===== src/rtl/UART_pkg.sv =====
// Shared UART configuration types plus the auto-configuration protocol
// constants used by the master-side sequencer.
package UART_pkg;

    typedef struct packed {
        logic [1:0] data_width;
        logic [1:0] parity_mode;
        logic [1:0] stop_bits;
    } uart_config_s;

    // Standard configuration: 8 data bits, no parity, 1 stop bit
    localparam logic [1:0] STD_DATA_WIDTH  = 2'b11;
    localparam logic [1:0] STD_PARITY_MODE = 2'b00;
    localparam logic [1:0] STD_STOP_BITS   = 2'b00;
    localparam uart_config_s STD_CONFIG = '{
        data_width:  STD_DATA_WIDTH,
        parity_mode: STD_PARITY_MODE,
        stop_bits:   STD_STOP_BITS
    };

    localparam logic [1:0] RESERVED = 2'b11;

    localparam logic [5:0] CFG_REQ_ID        = 6'h30;
    localparam logic [5:0] DATA_WIDTH_ID     = 6'h31;
    localparam logic [5:0] PARITY_MODE_ID    = 6'h32;
    localparam logic [5:0] STOP_BITS_ID      = 6'h33;
    localparam logic [5:0] END_CONFIGURATION = 6'h34;
    localparam logic [7:0] ACKN_PKT          = 8'hFC;

    localparam logic [2:0] LAST_PKT_IDX = 3'd4;

    typedef enum logic [2:0] {
        IDLE,
        SEND,
        WAIT_ACK,
        APPLY,
        FALLBACK
    } cfg_seq_fsm_e;

    typedef enum logic [1:0] {
        CS_OK        = 2'd0,
        CS_SANITIZED = 2'd1,
        CS_TIMEOUT   = 2'd2,
        CS_BAD_ACK   = 2'd3
    } cfg_seq_status_e;

    typedef struct packed {
        logic [5:0] id;
        logic [1:0] option;
    } cfg_packet_fields_s;

    typedef union packed {
        logic [7:0]         raw;
        cfg_packet_fields_s f;
    } cfg_packet_u;

    function automatic logic [7:0] cfg_packet(input logic [2:0] idx, input uart_config_s cfg);
        cfg_packet_u pkt;
        pkt.raw = 8'h00;
        case (idx)
            3'd0: begin
                pkt.f.id     = CFG_REQ_ID;
                pkt.f.option = 2'b00;
            end
            3'd1: begin
                pkt.f.id     = DATA_WIDTH_ID;
                pkt.f.option = cfg.data_width;
            end
            3'd2: begin
                pkt.f.id     = PARITY_MODE_ID;
                pkt.f.option = cfg.parity_mode;
            end
            3'd3: begin
                pkt.f.id     = STOP_BITS_ID;
                pkt.f.option = cfg.stop_bits;
            end
            default: begin
                pkt.f.id     = END_CONFIGURATION;
                pkt.f.option = 2'b00;
            end
        endcase
        return pkt.raw;
    endfunction

endpackage


===== src/rtl/cfg_timeout_counter.sv =====
// Acknowledge-wait counter: terminal pulse on the enabled cycle in which the
// incremented count reaches TIMEOUT_CYCLES-1.
module cfg_timeout_counter #(
    parameter int TIMEOUT_CYCLES = 5_000_000
) (
    input  logic clk_i,
    input  logic rst_i,
    input  logic clear_i,
    input  logic enable_i,
    output logic tc_o
);
    localparam int CW = $clog2(TIMEOUT_CYCLES);

    logic [CW-1:0] cnt_q, cnt_d;

    always_comb begin
        cnt_d = cnt_q;
        if (clear_i) begin
            cnt_d = '0;
        end else if (enable_i) begin
            cnt_d = cnt_q + CW'(1);
        end
    end

    always_ff @(posedge clk_i) begin
        if (rst_i) begin
            cnt_q <= '0;
        end else begin
            cnt_q <= cnt_d;
        end
    end

    // The owner leaves the wait state on this pulse, so the count never wraps
    assign tc_o = enable_i && (cnt_q == CW'(TIMEOUT_CYCLES - 2));

endmodule


===== src/rtl/config_master_sequencer.sv =====
// Master-side UART auto-configuration sequencer: sends the five config
// packets, waits for each acknowledge with timeout/retry, then applies a config.
module config_master_sequencer
    import UART_pkg::*;
#(
    parameter int TIMEOUT_CYCLES = 5_000_000,
    parameter int MAX_RETRY      = 3
) (
    input  logic         clk_i,
    input  logic         rst_i,
    input  logic         start_i,
    input  uart_config_s cfg_i,
    input  logic         tx_fifo_full_i,
    output logic         tx_fifo_write_o,
    output logic [7:0]   tx_data_o,
    input  logic         rx_fifo_empty_i,
    input  logic [7:0]   rx_data_i,
    output logic         rx_fifo_read_o,
    output logic         busy_o,
    output logic         CFR_en_o,
    output uart_config_s config_o,
    output logic         done_o,
    output logic [1:0]   status_o
);
    localparam int RW = $clog2(MAX_RETRY + 1);

    cfg_seq_fsm_e    state_q, state_d;
    logic [2:0]      pkt_idx_q, pkt_idx_d;
    logic [RW-1:0]   retry_q, retry_d;
    cfg_seq_status_e status_q, status_d;
    uart_config_s    cfg_q, cfg_d;
    logic            sanitized_q, sanitized_d;

    logic cnt_clear;
    logic cnt_en;
    logic cnt_tc;

    cfg_timeout_counter #(
        .TIMEOUT_CYCLES(TIMEOUT_CYCLES)
    ) u_timeout (
        .clk_i   (clk_i),
        .rst_i   (rst_i),
        .clear_i (cnt_clear),
        .enable_i(cnt_en),
        .tc_o    (cnt_tc)
    );

    always_ff @(posedge clk_i) begin
        if (rst_i) begin
            state_q     <= IDLE;
            pkt_idx_q   <= '0;
            retry_q     <= '0;
            status_q    <= CS_OK;
            cfg_q       <= STD_CONFIG;
            sanitized_q <= 1'b0;
        end else begin
            state_q     <= state_d;
            pkt_idx_q   <= pkt_idx_d;
            retry_q     <= retry_d;
            status_q    <= status_d;
            cfg_q       <= cfg_d;
            sanitized_q <= sanitized_d;
        end
    end

    always_comb begin
        state_d         = state_q;
        pkt_idx_d       = pkt_idx_q;
        retry_d         = retry_q;
        status_d        = status_q;
        cfg_d           = cfg_q;
        sanitized_d     = sanitized_q;
        tx_fifo_write_o = 1'b0;
        tx_data_o       = 8'h00;
        rx_fifo_read_o  = 1'b0;
        CFR_en_o        = 1'b0;
        done_o          = 1'b0;
        config_o        = STD_CONFIG;
        cnt_clear       = 1'b0;
        cnt_en          = 1'b0;

        case (state_q)
            IDLE: begin
                if (start_i) begin
                    cfg_d       = cfg_i;
                    sanitized_d = 1'b0;
                    if (cfg_i.stop_bits == RESERVED) begin
                        cfg_d.stop_bits = STD_STOP_BITS;
                        sanitized_d     = 1'b1;
                    end
                    pkt_idx_d = '0;
                    retry_d   = '0;
                    state_d   = SEND;
                end
            end

            SEND: begin
                tx_data_o = cfg_packet(pkt_idx_q, cfg_q);
                if (!tx_fifo_full_i) begin
                    tx_fifo_write_o = 1'b1;
                    cnt_clear       = 1'b1;
                    state_d         = WAIT_ACK;
                end
            end

            WAIT_ACK: begin
                // A word at the head always beats the timeout in the same cycle
                if (!rx_fifo_empty_i) begin
                    rx_fifo_read_o = 1'b1;
                    if (rx_data_i == ACKN_PKT) begin
                        if (pkt_idx_q == LAST_PKT_IDX) begin
                            state_d  = APPLY;
                            status_d = sanitized_q ? CS_SANITIZED : CS_OK;
                        end else begin
                            pkt_idx_d = pkt_idx_q + 3'd1;
                            retry_d   = '0;
                            state_d   = SEND;
                        end
                    end else begin
                        state_d  = FALLBACK;
                        status_d = CS_BAD_ACK;
                    end
                end else begin
                    cnt_en = 1'b1;
                    if (cnt_tc) begin
                        retry_d = retry_q + RW'(1);
                        if (retry_d == RW'(MAX_RETRY)) begin
                            state_d  = FALLBACK;
                            status_d = CS_TIMEOUT;
                        end else begin
                            state_d = SEND;
                        end
                    end
                end
            end

            APPLY: begin
                CFR_en_o = 1'b1;
                done_o   = 1'b1;
                config_o = cfg_q;
                state_d  = IDLE;
            end

            FALLBACK: begin
                CFR_en_o = 1'b1;
                done_o   = 1'b1;
                config_o = STD_CONFIG;
                state_d  = IDLE;
            end

            default: begin
                state_d = IDLE;
            end
        endcase
    end

    assign busy_o   = (state_q != IDLE);
    assign status_o = status_q;

endmodule


===== config.mk =====
export PLATFORM = asap7
export DESIGN_NAME = config_master_sequencer
export DESIGN_NICKNAME = d
export VERILOG_FILES = /design/src/rtl/UART_pkg.sv /design/src/rtl/cfg_timeout_counter.sv /design/src/rtl/config_master_sequencer.sv
export SDC_FILE = /design/constraint.sdc
export NUM_CORES = 1
export LEC_CHECK = 0
export BUFFER_PORTS_ARGS = -buffer_cell BUFx4_ASAP7_75t_R
export CORE_MARGIN = 1
export CORE_UTILIZATION = 45
export CORNER = TC
export CTS_CLUSTER_SIZE = 40
export DETAILED_ROUTE_END_ITERATION = 16
export HOLD_SLACK_MARGIN = 2.0
export MAX_ROUTING_LAYER = M5
export PLACE_DENSITY = 0.69
export SETUP_SLACK_MARGIN = 5.0
export SLEW_MARGIN = 30
export SYNTH_ARGS = -nofsm -noshare
export SYNTH_HDL_FRONTEND = slang
export SYNTH_SLANG_ARGS = --single-unit

===== constraint.sdc =====
# times in ps, capacitances in fF
create_clock -name clk_i -period 250 [get_ports clk_i]
set_input_delay 0 -clock clk_i [delete_from_list [all_inputs] [get_ports clk_i]]
set_output_delay 0 -clock clk_i [all_outputs]
set_load 3 [all_outputs]

==> reports/metrics.yaml, run 1 <==
setup_path:
  worst_ep_required_time_ps: 294
  critical-path-max-stage-delay_ps: 69
  crit_chain: "NAND2x2, OR4x2, OR5x1, XOR2x2, AND2x2"
  endpoint_kind: "flop"
  cp_slowest_cell: "DFFHQNx1"
  arrival_ps: 315
  crit_type: "flop to flop"
  critPathLaunchType: "flop"
  critPathBufInv: 0
  critical_path.top_delay_family: "simple AND/OR/NAND/NOR gates"
  worstPathMaxFanout: 6
logic_synthesis:
  synthesis.area_um2: 33.77
  synth_cells: 271
  synth_comb_area_leader: "simple AND/OR/NAND/NOR gates"
  yosysMostFrequentCell: "DFFHQNx1"
  syn-num-nets: 290
  synth.avg_cell_area_um2: 0.1246
  synth-simple-area-share_pct: 38.64
  synth_seq_cells: 40
  netlist_top_cells_area: "DFFHQNx1, AND3x1, NOR2x1"
  async_flop_share_pct: 0
  synthAdderAreaFrac_pct: 0
  synth_cell_types: 36
  synth_xor_xnor_area_share_pct: 3.325
  synth-seq-area-share_pct: 34.54
  synth_top_area_share_pct: 34.54
  yosysWarnings: 1
  synth_compound_area_share_pct: 16.97
  synthFlopType: "DFFHQNx1"
  synth_common_cells: "DFFHQNx1, AND3x1, NOR2x1"
  yosysTopAreaCell: "DFFHQNx1"
cts:
  clock_latency_ps: 54
  cts_inserted_buffers: 5
  cts_root_buf: "BUFx2"
  clk_pin_slew_worst_paths_ps: 39
  cts_tree: "done"
  cts.sink_count: 40
  cts.path.max_buffers: 2
  htree_levels: 2
floorplan:
  die_area_um2: 113.7
  die_w_um: 10.66
  die_h_um: 10.66
  num_rows: 31
  ioPinCount: 40
  start_util_pct: 46.99
  core_area_um2: 71.86
detailed_routing:
  drt_pass1_iterations: 3
  wl_um: 815
  vias_per_cell: 6.677
  wl_per_cell_um: 1.791
  drc: 0
  wl_m4_um: 81
  ant_nets: 0
  wl_m2_um: 311
  drt_iter0_drc: 66
  wl_m3_um: 397
  vias: 3038
global_routing:
  grt_pass1_vias: 2666
  grt_pass1_wl_um: 1194
  overflow: 0
  grt_max_degree: 16
  grt_usage_pct: 10.53
pwr:
  power_mw: 0.4673
  leakage_nw: 55.40
  ir_worst_vdd_uv: 2926
  powerDensity_nw_per_um2: 9631
timing:
  min_period_ps: 270.8
  slew_headroom_pct: 78.35
  worstMarginPinSlew_ps: 69.27
  fin_crit_sh_pct: 108.3
  fin_hold_ws_ps: 4.147
  maxSlewViolCount: 0
  rsz0062_at_grt: "true"
  fin_skew_ps: 4.877
  hold_viol: 0
  finalSetupViolations: 37
  clock.fmax_mhz: 3693
  fin_ws_ps: -20.75
placed_design:
  dp.final_hpwl_um: 540.3
  place.gp.congestion: 0.5929
  place_area_um2: 42.40
  numPortBuffers: 38
  place_inst: 402
final_layout:
  n_antenna_cell: 0
  nets: 412
  final_cell_area_um2: 48.52
  area_growth_pct: 43.70
  instances_no_fill: 455
  final_layout_size_suffix_gt1_share_pct: 51.65
flow_run:
  cap_violations: 0
status:
  violations: "setup timing"
  outcome: "complete, but fails checks"
worst_hold_path:
  min_path_type: "input pin to flop"
-- final timing paths --
kind	slack (ps)	start	cells past startpoint	end
worst max-delay path	-21	state_q[2]	5	u_timeout.cnt_q[8]
worst min-delay path	4	rx_fifo_empty_i	4	status_o[0]
worst max register to register	-21	state_q[2]	5	u_timeout.cnt_q[8]
worst min register to register	58	status_o[1]	1	status_o[1]
-- what timing repair did --
| action | 4_1_cts | 5_1_grt |
|---|---|---|
| endpoints found under the hold margin | 14 | 0 |
| gates resized for setup | 31 | 19 |
| setup buffers | 15 | 12 |
| hold buffers | 16 | 0 |
| pin swaps | 16 | 26 |
| cloned | 0 | 3 |
| setup endpoints to repair | 45 | 47 |
-- cell usage in the layout, fill, tap and decap left out, types with 2 or more instances in the layout --
cell type  instances
BUFx3             62
DFFHQNx1          40
BUFx6f            25
BUFx2             23
BUFx4             23
AND3x1            21
NAND2x1           19
NOR2x1            19
INVx1             16
AND2x2            14
OR4x1             13
OR3x1             12
AO21x1            10
AND4x1            10
OR2x2              9
OAI21x1            9
OA211x2            8
OA21x2             8
OR5x1              6
XOR2x2             6
INVx2              4
AND2x4             4
AOI211x1           4
NOR2x2             3
OAI22x1            2
AND3x2             2
AND5x1             2
AO32x1             2
INVx3              2
-- per-stage QoR --
| step | setup WS, ps | setup TNS, ps | utilization, % |
|---|---|---|---|
| after CTS | -24.25 | -394.2 | 64.33 |
| after global routing | -25.31 | -520.9 | 67.52 |
| final | -20.75 | -321.5 | 67.52 |
| after floorplan | -32.66 | -387.4 | - |
| after global placement | -17.04 | -171.1 | 59.00 |
| after detailed placement | -19.95 | -226.5 | 59.00 |
-- layer usage --
| layer | global-route usage (%) | vias up | part of all wire [%] |
|---|---|---|---|
| M4 | 2.272 | 32 | 9.9 |
| M3 | 15.91 | 202 | 49 |
| M2 | 18.91 | 1601 | 38 |
| M7 | - | - | 0 |
| M6 | - | 0 | 0 |
| M5 | 2.213 | 0 | 2.9 |
| M1 | - | 1203 | - |
-- final cells by class --
cell class,instances,area [um^2]
fillers,347,23.34
clock inverters,2,0.1458
tie cells,1,0.04374
inverters,20,0.9331
repair buffers,129,12.85
flip-flops and latches,40,11.66
clock buffers,5,0.3645
well taps,62,1.808
multi-input cells,196,20.72
-- worst min-delay path, delay by kind of cell --
kind                   cells  cell delay, ps
buffers and inverters      2              44
AO/OA/AOI/OAI              2              35
-- power breakdown --
| part | leakage, nW | total, mW | internal, mW | switching [mW] |
|---|---|---|---|---|
| Clock | 0.495 | 0.0881 | 0.0239 | 0.0641 |
| Combinational | 46.1 | 0.172 | 0.0947 | 0.0769 |
| Sequential | 8.79 | 0.208 | 0.200 | 0.00738 |
-- cell families (layout without fill, tap and decap cells) --
logic type,after synthesis,after routing
xor+xnor,7,7
flops,40,40
simple gates,140,141
buf+inv,35,156
compound gates,48,48
other cells,1,1
-- state kept, by name, summed over array words and instances (netlist names) --
signal and cells:
retry_q 2, pkt_idx_q 3, state_q 3, status_o 2, sanitized_q 1, cfg_q 6
u_timeout.cnt_q 23
No activity file was read; power rests on OpenSTA's default activity.
==> run 2, diff against run 1 <==
==> constraint.sdc (replaced) <==
# times in ps, capacitances in fF
create_clock -name clk_i -period 250 [get_ports clk_i]
set_input_delay 37.5 -clock clk_i [delete_from_list [all_inputs] [get_ports clk_i]]
set_output_delay 37.5 -clock clk_i [all_outputs]
set_load 3 [all_outputs]
==> run 2 against run 1 <==
- the run still ends with setup timing unresolved
- fmax decreased by 6.7%
- die area unchanged
- clock skew increased by 1.5 ps
- via count decreased by 4.2%
- register-to-register slack about the same
- sequential power about the same
- flip-flop and latch count unchanged
- final area increased by 1.5%
- setup slack got worse by 19 ps
- critical path depth unchanged
- critical endpoint is now tx_data_o[1]
- highest routed layer unchanged
==> reports/metrics.yaml, run 2 (same netlist as run 1, synthesis figures left out) <==
floorplan:
  die_w_um: 10.66  # unchanged
  num_rows: 31  # unchanged
  die_area_um2: 113.7  # unchanged
  ioPinCount: 40  # unchanged
  start_util_pct: 46.99  # unchanged
  core_area_um2: 71.86  # unchanged
  die_h_um: 10.66  # unchanged
cts:
  cts_tree: "done"
  cts_inserted_buffers: 5  # unchanged
  cts.path.max_buffers: 2  # unchanged
  htree_levels: 2  # unchanged
  clk_pin_slew_worst_paths_ps: 43  # +4 ps
  cts_root_buf: "BUFx2"
  cts.sink_count: 40  # unchanged
  clock_latency_ps: 57  # +3 ps
setup_path:
  crit_type: "flop to output pin"
  worstPathMaxFanout: 4  # -2
  cp_slowest_cell: "DFFHQNx1"
  critPathBufInv: 1  # +1
  endpoint_kind: "output pin"
  r2r_end: "status_o[1]"
  crit_chain: "AND2x2, AO21x1, OAI22x1, AND3x1, BUFx6f"
  critPathLaunchType: "flop"
  worst-r2r-setup-slack_ps: -21  # about the same
  critical_path.top_delay_family: "flip-flops"
  cp-startpoint: "pkt_idx_q[0]"
  critical-path-max-stage-delay_ps: 75  # +6 ps
  reg2regPathDepth: 6  # +1
  arrival_ps: 253  # -62 ps
  worst_ep_required_time_ps: 213  # -82 ps
  reg2reg_from: "u_timeout.cnt_q[2]"
placed_design:
  place_area_um2: 42.49  # +0.21%
  dp.final_hpwl_um: 529.8  # -1.9%
  place.gp.congestion: 0.5909  # -0.34%
  numPortBuffers: 38  # unchanged
  place_inst: 402  # unchanged
detailed_routing:
  drt_iter0_drc: 59  # -11%
  wl_per_cell_um: 1.753  # -2.1%
  ant_nets: 0  # unchanged
  vias_per_cell: 6.537  # -2.1%
  drc: 0  # unchanged
  vias: 2909  # -4.2%
  drt_pass1_iterations: 4  # +1
  wl_um: 780  # -4.3%
final_layout:
  final_layout_size_suffix_gt1_share_pct: 52.48  # +0.83 points
  area_growth_pct: 45.81
  layout_common_cells: "BUFx3, DFFHQNx1, BUFx6f"
  postLayoutCoreUtil_pct: 68.51  # +0.99 points
  largestRegisters: "u_timeout.cnt_q x23, cfg_q x6"
  largest_reg_flops: 23  # unchanged
  final_cell_area_um2: 49.24  # +1.5%
  multi_input_area_um2: 21.01  # +1.4%
  regMostFlops: "u_timeout.cnt_q"
  mostFrequentLayoutCell: "BUFx3"
  ff_latch_area_um2: 11.66  # unchanged
  nets: 401  # -2.7%
  instances_no_fill: 445  # -2.2%
  fillers: 343  # -1.2%
  n_antenna_cell: 0  # unchanged
global_routing:
  grt_max_degree: 15  # -1
  grt_pass1_vias: 2738  # +2.7%
  overflow: 0  # unchanged
  grt_usage_pct: 10.98  # +0.46 points
  grt_pass1_wl_um: 1235  # +3.4%
pwr:
  p_sw_share_pct: 30.20  # -1.6 points
  power_mw: 0.5309  # +14%
  internal_power_mw: 0.3705  # +16%
  ir_worst_vdd_uv: 4227  # +44%
  p_clk_share_pct: 25.6  # +6.8 points
  leakage_nw: 58.64  # +5.9%
  powerDensity_nw_per_um2: 10780  # +12%
  combPwrFrac_pct: 35.3  # -1.4 points
  power.switching_mw: 0.1604  # +8.0%
  seq_power_share_pct: 39.0  # -5.4 points
timing:
  clock.fmax_mhz: 3447  # -6.7%
  fin_ws_ps: -40.10  # -19.35 ps
  slew_headroom_pct: 75.25  # -3.1 points
  maxSlewViolCount: 0  # unchanged
  hold_viol: 0  # unchanged
  worstMarginPinSlew_ps: 79.19  # +9.920 ps
  fin_crit_sh_pct: 116.0  # +7.7 points
  fin_hold_ws_ps: 3.768  # -0.3790 ps
  finalSetupViolations: 42  # +14%
  rsz0062_at_grt: "true"
  fin_skew_ps: 6.382  # +1.506 ps
  min_period_ps: 290.1  # +19.35 ps
worst_hold_path:
  holdPathStages: 2  # -2
  min_path_type: "input pin to flop"
  holdCritStartpoint: "rst_i"
  min_to: "pkt_idx_q[1]"
status:
  violations: "setup timing"
  outcome: "complete, but fails checks"
flow_run:
  cap_violations: 0  # unchanged
==> run 2: cell types whose count changed in the layout (fill, tap and decap cells not counted), sizes merged <==
cell	before	now
BUF	134	124
==> run 2: power groups by stage <==
| stage | Clock [mW] | Sequential (mW) | Combinational, mW |
|---|---|---|---|
| floorplan | 0 | 0.217 | 0.0877 |
| global placement | 0 | 0.216 | 0.130 |
| detailed placement | 0 | 0.216 | 0.131 |
| CTS | 0.137 | 0.207 | 0.170 |
| global route | 0.143 | 0.208 | 0.194 |
| finish | 0.136 | 0.207 | 0.188 |
==> run 2: layout make-up <==
| cell class | instances | share of cell area, % |
|---|---|---|
| Multi-Input combinational cell | 196 | 42.67 |
| Timing Repair Buffer | 118 | 25.88 |
| Sequential cell | 40 | 23.69 |
| Tap cell | 62 | 3.672 |
| Inverter | 20 | 1.984 |
| Clock buffer | 6 | 1.629 |
| Clock inverter | 2 | 0.3850 |
| Tie cell | 1 | 0.08884 |
==> run 2: worst max path at each step <==
stage / cells past startpoint / to / slack, ps
after floorplan: 6 / u_timeout.cnt_q[14] / -33
after global placement: 5 / u_timeout.cnt_q[8] / -17
after detailed placement: 5 / u_timeout.cnt_q[8] / -20
after CTS: 5 / tx_data_o[0] / -39
after global routing: 5 / tx_data_o[1] / -50
final: 5 / tx_data_o[1] / -40
==> run 2: per-layer routing <==
layer | wire length (um) | vias to the layer above | GRT usage, % | part of all wire, %
M7 | 0 | - | - | 0
M6 | 0 | 0 | - | 0
M5 | 26 | 0 | 2.851 | 3.3
M4 | 72 | 34 | 2.019 | 9.2
M3 | 372 | 164 | 16.16 | 48
M2 | 309 | 1529 | 20.10 | 40
M1 | - | 1182 | - | -
==> run 2: metrics by stage <==
step	worst slack, ps	TNS, ps
detailed placement	-20.40	-205.9
finish	-40.10	-740.1
global placement	-17.30	-166.4
CTS	-39.32	-794.6
floorplan	-32.65	-387.2
global route	-49.58	-1065
==> run 2: what timing repair did <==
item / CTS / global route
pin swaps: 26 / 34
hold buffers: 0 / 0
cloned: 4 / 1
endpoints found under the setup margin: 44 / 49
setup buffers: 20 / 11
resized for setup: 66 / 19
==> run 2: worst reg2reg max path, stage by stage, from the launching register on <==
cell	delay, ps
DFFHQNx1	62
OR4x1	49
BUFx6f	26
OR4x1	35
OR4x1	41
AO21x1	26
AOI211x1	15
==> run 3, diff against run 2 <==
--- a/config.mk
+++ b/config.mk
@@ -6,6 +6,7 @@
 export NUM_CORES = 1
 export LEC_CHECK = 0
 export BUFFER_PORTS_ARGS = -buffer_cell BUFx4_ASAP7_75t_R
+export CORE_ASPECT_RATIO = 1.5
 export CORE_MARGIN = 1
 export CORE_UTILIZATION = 45
 export CORNER = TC
==> run 3 against run 2 <==
- worst hold slack better by 3.9 ps
- largest cell class unchanged
- wire length up 5.1%
- critical path type unchanged
- the run still ends with setup timing unresolved
- largest power group is now combinational logic
- sequential power about the same
- fmax down 0.67%
==> reports/metrics.yaml, run 3 (same netlist as run 1, synthesis figures left out) <==
worst_hold_path:
  min_path_type: "input pin to flop"
  holdCritStartpoint: "rst_i"
setup_path:
  crit_end: "tx_data_o[1]"
  reg2reg_from: "state_q[2]"
  arrival_ps: 255  # +2 ps
  worstPathMaxFanout: 7  # +3
  worst_ep_required_time_ps: 213  # about the same
  reg2regPathDepth: 6  # unchanged
  worst-r2r-setup-slack_ps: -31  # -10 ps
  endpoint_kind: "output pin"
  critPathLaunchType: "flop"
  r2r_end: "u_timeout.cnt_q[8]"
  cp-startpoint: "pkt_idx_q[0]"
  crit_type: "flop to output pin"
pwr:
  combPwrFrac_pct: 35.6  # +0.3 points
  p_sw_share_pct: 27.65  # -2.6 points
  p_clk_share_pct: 29.5  # +3.9 points
  internal_power_mw: 0.4291  # +16%
  ir_worst_vdd_uv: 4263  # +0.84%
  powerDensity_nw_per_um2: 11700  # +8.5%
  leakage_nw: 59.96  # +2.2%
  power.switching_mw: 0.1640  # +2.3%
  seq_power_share_pct: 34.9  # -4.1 points
detailed_routing:
  wl_m2_um: 246  # -20%
  wl_m3_um: 481  # +29%
  drt_iter0_drc: 29  # -51%
  vias: 2932  # +0.79%
  drt_pass1_iterations: 3  # -1
  ant_nets: 0  # unchanged
  wl_m4_um: 55  # -24%
  wl_per_cell_um: 1.763  # +0.61%
  drc: 0  # unchanged
  highest_layer: "M5"
  vias_per_cell: 6.305  # -3.5%
  wl_um: 820  # +5.1%
final_layout:
  largest_reg_flops: 23  # unchanged
  multi_input_area_um2: 21.27  # +1.2%
  mostFrequentLayoutCell: "BUFx3"
  area_growth_pct: 50.17
  n_antenna_cell: 0  # unchanged
  largestRegisters: "u_timeout.cnt_q x23, cfg_q x6"
  regMostFlops: "u_timeout.cnt_q"
  final_cell_area_um2: 50.71  # +3.0%
  final_layout_size_suffix_gt1_share_pct: 53.21  # +0.73 points
  layout_common_cells: "BUFx3, DFFHQNx1, BUFx6f"
  ff_latch_area_um2: 11.66  # unchanged
  nets: 407  # +1.5%
  instances_no_fill: 465  # +4.5%
  fillers: 365  # +6.4%
floorplan:
  die_area_um2: 114.4  # +0.62%
  num_rows: 38  # +23%
  die_w_um: 9.072  # -15%
  start_util_pct: 46.88  # -0.10 points
  ioPinCount: 40  # unchanged
  die_h_um: 12.61  # +18%
  core_area_um2: 72.03  # +0.22%
timing:
  worstMarginPinSlew_ps: 70.39  # -8.807 ps
  fin_crit_sh_pct: 116.8  # +0.78 points
  min_period_ps: 292.0  # +1.943 ps
  hold_viol: 0  # unchanged
  rsz0062_at_grt: "true"
  clock.fmax_mhz: 3424  # -0.67%
  fin_skew_ps: 6.556  # +0.1732 ps
  maxSlewViolCount: 0  # unchanged
  slew_headroom_pct: 78.00  # +2.8 points
  finalSetupViolations: 45  # +7.1%
  fin_ws_ps: -42.05  # -1.943 ps
cts:
  clk_pin_slew_worst_paths_ps: 40  # -3 ps
  clock_latency_ps: 56  # about the same
  cts_root_buf: "BUFx2"
  htree_levels: 2  # unchanged
  cts.path.max_buffers: 2  # unchanged
  cts_tree: "done"
  cts.sink_count: 40  # unchanged
  cts_inserted_buffers: 5  # unchanged
status:
  violations: "setup timing"
  outcome: "complete, but fails checks"
placed_design:
  place.gp.congestion: 0.5943  # +0.58%
  place_area_um2: 43.07  # +1.4%
  numPortBuffers: 38  # unchanged
  place_inst: 418  # +4.0%
  dp.final_hpwl_um: 563.7  # +6.4%
global_routing:
  grt_pass1_wl_um: 1294  # +4.8%
  overflow: 0  # unchanged
  grt_pass1_vias: 2836  # +3.6%
  grt_usage_pct: 11.51  # +0.53 points
  grt_max_degree: 14  # -1
flow_run:
  cap_violations: 0  # unchanged
-- run 3: cell types whose count changed in the layout (fill, tap and decap cells not counted), sizes merged --
cell,previous run,this run
BUF,124,131
NOR2,22,23
INV,22,20
-- run 3: final cells by class --
type / instances / share of cell area (%)
tie: 1 / 0.08626
tap: 76 / 4.370
timing repair buffer: 123 / 26.02
sequential: 40 / 23.00
clock buffer: 8 / 2.674
inverter: 20 / 1.898
multi-input combinational: 197 / 41.95
-- run 3: worst min-delay path by stage --
stage / endpoint / cells after the start / slack [ps]
after floorplan: status_o[1] / 1 / 57
after global placement: status_o[1] / 1 / 59
after detailed placement: status_o[1] / 1 / 59
after CTS: pkt_idx_q[1] / 2 / 7
after global routing: pkt_idx_q[1] / 2 / 6
final: pkt_idx_q[1] / 2 / 8
-- run 3: routing by layer --
metal / up-vias / track usage (%)
M1: 1195 / -
M2: 1560 / 15.48
M3: 140 / 21.35
M4: 37 / 1.900
M5: 0 / 3.243
M6: 0 / -
M7: - / -
-- run 3: power by group through the flow --
| stage | combinational (mW) | sequential (mW) | clock (mW) |
|---|---|---|---|
| after floorplan | 0.0877 | 0.217 | 0 |
| after global placement | 0.130 | 0.216 | 0 |
| after detailed placement | 0.130 | 0.216 | 0 |
| after CTS | 0.182 | 0.207 | 0.175 |
| after global routing | 0.218 | 0.208 | 0.180 |
| final | 0.211 | 0.207 | 0.175 |
-- run 3: what timing repair did --
item                                    4_1_cts  5_1_grt
setup buffers                                25       13
hold buffers                                  0        0
hold endpoints to repair                      0        0
pin swaps                                    26       28
gates cloned                                  3        0
endpoints found under the setup margin       46       51
resized for setup                            63       16
-- run 3: through the flow --
| stage | power [mW] | hold WS (ps) | TNS (ps) | util, % | worst slack [ps] |
|---|---|---|---|---|---|
| after global placement | 0.3458 | 58.93 | -352.8 | 59.80 | -32.89 |
| after detailed placement | 0.3459 | 59.23 | -379.0 | 59.80 | -34.98 |
| final | 0.5931 | 7.640 | -963.3 | 70.40 | -42.05 |
| after global routing | 0.6058 | 6.109 | -1337 | 70.40 | -53.12 |
| after floorplan | 0.3050 | 56.72 | -387.2 | - | -32.65 |
| after CTS | 0.5637 | 6.910 | -779.2 | 67.98 | -41.77 |
-- run 3: worst max-delay path, cell delays in order (launching register included) --
cell	delay (ps)
DFFHQNx1	64
INVx1	38
NAND2x1	28
OAI22x1	19
AND3x1	30
BUFx6f	19
